$ cat src/rtl/bcd_count_ctrl.sv
// Run controller for the two-digit BCD counter: start/stop, lap counting to a
// target, and terminal-count reconfiguration deferred to the next wrap.
module bcd_count_ctrl (
  input  logic       CLK,
  input  logic       rst_n,
  input  logic       start,
  input  logic       stop,
  input  logic       cfg_valid,
  output logic       cfg_ready,
  input  logic [6:0] cfg_max,
  input  logic [3:0] lap_target,
  input  logic [6:0] count_in,
  output logic       run,
  output logic [6:0] max_count,
  output logic       wrap,
  output logic [3:0] lap_cnt,
  output logic       done,
  output logic       cfg_err
);

  typedef enum logic [1:0] {
    IDLE  = 2'd0,
    RUN   = 2'd1,
    DRAIN = 2'd2
  } state_t;

  state_t     state;
  logic [6:0] pending_max;

  logic cfg_fire;
  logic cfg_legal;
  logic term;
  logic lap_hit;
  logic finish;

  // term mirrors the counter's own wrap decision, so it uses the same registered run/max_count
  assign cfg_fire  = cfg_valid && cfg_ready;
  assign cfg_legal = (cfg_max <= 7'd99);
  assign term      = run && (count_in >= max_count);
  assign lap_hit   = (lap_target != 4'd0) && ((lap_cnt + 4'd1) == lap_target);
  assign finish    = term && lap_hit;

  always_ff @(posedge CLK) begin
    if (!rst_n) begin
      state       <= IDLE;
      run         <= 1'b0;
      max_count   <= 7'd99;
      pending_max <= 7'd0;
      cfg_ready   <= 1'b1;
      wrap        <= 1'b0;
      lap_cnt     <= 4'd0;
      done        <= 1'b0;
      cfg_err     <= 1'b0;
    end else begin
      wrap    <= 1'b0;
      done    <= 1'b0;
      cfg_err <= 1'b0;

      // Lap bookkeeping happens on every wrap, even one coinciding with stop
      if (term) begin
        wrap <= 1'b1;
        if (lap_hit) begin
          done    <= 1'b1;
          lap_cnt <= 4'd0;
        end else begin
          lap_cnt <= lap_cnt + 4'd1;
        end
      end

      case (state)
        IDLE: begin
          if (cfg_fire) begin
            if (cfg_legal) max_count <= cfg_max;
            else           cfg_err   <= 1'b1;
          end
          if (start && !stop) begin
            state   <= RUN;
            run     <= 1'b1;
            lap_cnt <= 4'd0;
          end
        end

        RUN: begin
          if (stop || finish) begin
            state <= IDLE;
            run   <= 1'b0;
            // Once idle nothing is pending, so a config landing on the done edge applies directly
            if (!stop && cfg_fire) begin
              if (cfg_legal) max_count <= cfg_max;
              else           cfg_err   <= 1'b1;
            end
          end else if (cfg_fire) begin
            if (cfg_legal) begin
              pending_max <= cfg_max;
              state       <= DRAIN;
              cfg_ready   <= 1'b0;
            end else begin
              cfg_err <= 1'b1;
            end
          end
        end

        DRAIN: begin
          if (stop) begin
            state     <= IDLE;
            run       <= 1'b0;
            cfg_ready <= 1'b1;
            cfg_err   <= 1'b1;
          end else if (term) begin
            max_count <= pending_max;
            cfg_ready <= 1'b1;
            state     <= finish ? IDLE : RUN;
            run       <= !finish;
          end
        end

        default: begin
          state     <= IDLE;
          run       <= 1'b0;
          cfg_ready <= 1'b1;
        end
      endcase
    end
  end

endmodule

$ cat config.mk
export PLATFORM = asap7
export DESIGN_NAME = bcd_count_ctrl
export DESIGN_NICKNAME = d
export VERILOG_FILES = /design/src/rtl/bcd_count_ctrl.sv
export SDC_FILE = /design/constraint.sdc
export NUM_CORES = 1
export LEC_CHECK = 0
export CAP_MARGIN = 20
export CORE_UTILIZATION = 65
export CORNER = TC
export CTS_CLUSTER_SIZE = 25
export DETAILED_ROUTE_END_ITERATION = 12
export DONT_BUFFER_PORTS = 1
export HOLD_SLACK_MARGIN = 6.0
export PLACE_DENSITY = 0.84
export SYNTH_ARGS = -nofsm -noshare
export SYNTH_HDL_FRONTEND = slang
export SYNTH_SLANG_ARGS = --single-unit
$ cat constraint.sdc
# times in ps, capacitances in fF
create_clock -name CLK -period 880 [get_ports CLK]
set_input_delay 176 -clock CLK [delete_from_list [all_inputs] [get_ports CLK]]
set_output_delay 176 -clock CLK [all_outputs]
set_load 1 [all_outputs]
# --- Word level (Yosys, flattened, before mapping) ---
# Cells that the tools add are included.
word_totals:
  register_bits: 25
  inputBits: 23
  out_inout_bits: 16
  wordCells: 85
op_classes:
  add_sub_neg: 1
  order_cmp: 2
  eq_ne: 15
  n_mux: 38
  bitwise_logic: 2
  reduce_logical: 18
op_table:
  columns: ["op", "n"]
  rows:
  - ["7-bit two-way mux", 6]
  - ["7-bit case mux with 3 select lines", 1]
  - ["2-bit != test (second input constant)", 9]
  - ["1-bit two-way mux", 17]
  - ["4-bit two-way mux", 4]
  - ["2-bit two-way mux", 6]
  - ["3-bit != test (second input constant)", 3]
  - ["1-bit case mux with 3 select lines", 3]
  - ["4-bit AND reduction", 2]
  - ["7-bit >= comparator", 1]
  - ["7-bit <= comparator (second input constant)", 1]
  - ["1-bit logical AND", 6]
  - ["2-bit case mux with 3 select lines", 1]
  - ["6-bit AND reduction", 1]
  - ["5-bit AND reduction", 1]
  - ["4-bit by 1-bit adder with 4-bit output (second input constant)", 1]
  - ["4-bit == test", 1]
  - ["4-bit nonzero test", 1]
  - ["3-bit AND reduction", 1]
  - ["3-bit nonzero test", 1]
  - ["2-bit by 1-bit == test with 1-bit output (second input constant)", 1]
  - ["2-bit == test (second input constant)", 1]
  - ["1-bit logical NOT", 2]
  - ["2-bit logical NOT", 1]
  - ["3 further kinds", 4]

# --- Depth between registers and ports, before layout ---
logic_depth:
  word_depth: 8
  depth_mapped: 8
  depth_no_buf: 6

# --- Least setup slack after synthesis ---
# Ideal clock, no wire load.
synth_path:
  path_kind: "input to register"
  start: "in count_in[0]"
  end: "reg pending_max[6]"
  setup_time_ps: 6.8
  arrival_ps: 415.3
  required_time_ps: 873.2
  slack_ps: 457.9
  path_stages: 8
  path_buffers: 2
  path_cell_list: "OA22x2 -> OR4x1 -> AO32x1 -> BUFx6f -> AND4x2 -> BUFx12f -> OR4x1 -> OA211x2"
synth_via:
  elab_chain_len: 6
synth_rtl:
  columns: ["item", "line_no", "text"]
  rows:
  - ["from (decl)", "12", "input logic [6:0] count_in,"]
  - ["7-bit >= comparator", "39", "assign term = run && (count_in >= max_count);"]
  - ["1-bit logical AND", "39", null]
  - ["1-bit logical AND", "41", "assign finish = term && lap_hit;"]
  - ["1-bit logical OR", "84", "if (stop || finish) begin"]
  - ["1-bit inverter (no source line)", null, null]
  - ["4-bit AND reduction (no source line)", null, null]
  - ["to (signal assigned)", "94", "pending_max <= cfg_max;"]
  - ["to (decl)", "28", "logic [6:0] pending_max;"]
# Every way passes these cells.
# A chain may end at the register's enable or synchronous reset.

# --- Worst setup path after layout ---
layout_path:
  start: "in count_in[5]"
  end: "reg pending_max[0]"
# The elaborated chain is that of the path after synthesis.

==> impl_metrics.tcl <==
set metrics [dict create \
    status "completed" \
    antenna_left 0 \
    synth_top_area_cell "DFFHQNx1" \
    synth_fp_nets 220 \
    dp_hpwl_um 336.4 \
    grt_pass1_wl_um 689 \
    fin_skew_ps 4.023 \
    p_int_w 0.00004901 \
    p_sw_share_pct 29.32 \
    vias 1632 \
    die_area_um2 66.00 \
    synthTopCellsByArea "DFFHQNx1 (30%), OA211x2 (7.2%), AND2x2 (6.1%)" \
    cpPeakStageDelay_ps 77 \
    drive_above_1_share_pct 32.63 \
    crit_path_end_kind "flop" \
    relSlewSlack_pct 58.32 \
    grt_max_degree 29 \
    gr-usage-m3_pct 16.16 \
    path_max_fanout 13 \
    grt_setup_unrepaired "no" \
    ctsResizeCount 0 \
    cp.arrival_ps 446 \
    min_period_ps 395.9 \
    viasPerCell 6.974 \
    critPathKind "in -> reg" \
    cap_violations 0 \
    synth_top_area_share_pct 29.90 \
    final_common_cell "INVx1" \
    cts-root-buf "BUFx2" \
    grt_pass1_vias 1548 \
    insertion_delay_ps 50 \
    period_share_pct 44.99 \
    post-cts-setup-buffers 0 \
    cts_tree "built" \
    layout_common_cells "INVx1 (28), DFFHQNx1 (25), AND2x2 (17)" \
    path_buf_inv 0 \
    clockBufferDepth 2 \
    ctsHoldBuffers 0 \
    required_ps 930 \
    dp_cells 230 \
    switchingPower_w 0.00002033 \
    finalSetupViolCount 0 \
    gp_congestion 0.5477 \
    n_antenna_cell 0 \
    pwr_density_cell_nw_per_um2 2802 \
    track_usage_pct 8.000 \
    cts-htree-levels 1 \
    combPwrFrac_pct 23.6 \
    fp.dieW_um 8.124 \
    path_cells "XOR2x1 > AND4x1 > AO32x1 > AND4x2 > NOR3x2 > OA211x2" \
    wl_per_cell_um 1.825 \
    drc 0 \
    drt_wl_total_um 427 \
    stdcell_count 234 \
    dr.pass1.iters 3 \
    ys_ff_latch 25 \
    worst_pin_slew_ps 133.4 \
    cp_top_family "simple AND/OR/NAND/NOR gates" \
    use_m4_pct 3.808 \
    synthCells 197 \
    synth_seq_area_share_pct 29.90 \
    p_total_w 0.00006936 \
    finalHoldViolCount 0 \
    slowest_stage "AND4x2" \
    hold_path.class "reg -> reg" \
    vdd_drop_max_mv 1.030 \
    initial_core_util_pct 67.86 \
    nFillCells 192 \
    p_leak_nw 20.52 \
    synth.distinct_cells 37 \
    syn_avg_cell_area_um2 0.1237 \
    worstSetupStartpointType "input pin" \
    drt-initial-drc-count 51 \
    ios 39 \
    top_usage_layer "M2" \
    fin_setup_tns_ps 0 \
    drv_slew 0 \
    clock-sinks 25 \
    p_seq_share_pct 55.4 \
    grt_overflow 0 \
    dieHeight_um 8.124 \
    fmax_mhz 2526 \
    num-nets-final 214 \
    grt_use_m2_pct 16.37 \
    area_growth_pct 1.554 \
    syn-cell-area_um2 24.38 \
    yosys_warnings 1 \
    p_clk_share_pct 21.0 \
    fp-row-count 22 \
    cts_buffers 3 \
    core_area_um2 35.93 \
    clkTransAtPathRegs_ps 41 \
    portBuffers 0 \
]
-- stage by stage --
stage / util (%) / hold slack, ps / setup slack [ps] / instance area, µm²
floorplan: - / 64.62 / 457.9 / 24.38
global placement: 68.10 / 66.34 / 432.0 / 24.47
detailed placement: 68.10 / 66.18 / 430.3 / 24.47
CTS: 68.91 / 64.56 / 485.1 / 24.76
global route: 68.91 / 66.26 / 476.0 / 24.76
finish: 68.91 / 64.11 / 484.1 / 24.76
-- final cells by class --
type	count	area (µm²)	area share, %
Multi-Input combinational cell	132	14.59	58.95
Sequential cell	25	7.290	29.45
Inverter	29	1.298	5.241
Tap cell	44	1.283	5.183
Clock buffer	4	0.2916	1.178
-- worst reg2reg max path, delay by kind of cell, from the launching register on --
kind	cells	stage delay (ps)
AOI/OAI and AO/OA	2	98
DFF	1	73
xor gates and xnor gates	1	28
and+or+nand+nor	3	155
-- path summary, 6_finish.rpt --
| check | startpoint | endpoint | slack, ps | cells after the start |
|---|---|---|---|---|
| setup / recovery | count_in[5] | pending_max[0] | 484 | 6 |
| hold / removal | lap_cnt[3] | lap_cnt[3] | 64 | 2 |
| setup reg to reg | max_count[5] | pending_max[0] | 531 | 6 |
| hold reg to reg | lap_cnt[3] | lap_cnt[3] | 64 | 2 |
-- registers in the layout, indices dropped and copies added (netlist names) --
| name | flops |
|---|---|
| max_count | 7 |
| cfg_err | 1 |
| pending_max | 7 |
| lap_cnt | 4 |
| done | 1 |
| wrap | 1 |
| state | 2 |
| cfg_ready | 1 |
| run | 1 |
-- cells by family (layout without fill, tap and decap cells) --
| logic type | count (synthesis) | count (layout) | synth area share (%) |
|---|---|---|---|
| buffers and inverters | 40 | 33 | 10.23 |
| DFF | 25 | 25 | 29.90 |
| AOI/OAI and AO/OA | 57 | 57 | 26.56 |
| and+or+nand+nor | 67 | 67 | 27.99 |
| adders and majority gates | 1 | 1 | 0.5383 |
| xor gates and xnor gates | 7 | 7 | 4.785 |
-- cells in the mapped netlist, drive strengths merged --
cell    count
AND5        1
OR4         9
AO31        1
INV        29
AOI21       6
OA22        2
AND2       17
OAI21       2
OR2         5
AO221       1
AO22        1
OA21        9
OA211      15
MAJ         1
AO21       13
XOR2        3
NAND3       1
AND3        3
NAND2      12
OR3         6
BUF        11
AO32        5
AOI211      2
NOR3        5
DFFHQN     25
XNOR2       4
NOR2        5
AND4        3
-- power by group through the flow --
stage               registers, W  logic [W]  clock network (W)
global placement       0.0000400  0.0000161                  0
floorplan              0.0000392  0.0000172                  0
global route           0.0000386  0.0000172          0.0000153
finish                 0.0000385  0.0000164          0.0000145
CTS                    0.0000385  0.0000164          0.0000145
detailed placement     0.0000400  0.0000163                  0
-- metal layers --
layer | wire, µm | vias up
M7 | 0 | -
M6 | 0 | 0
M5 | 15 | 0
M4 | 53 | 19
M3 | 206 | 120
M2 | 151 | 830
M1 | - | 663
No activity file was read; power rests on OpenSTA's default activity.
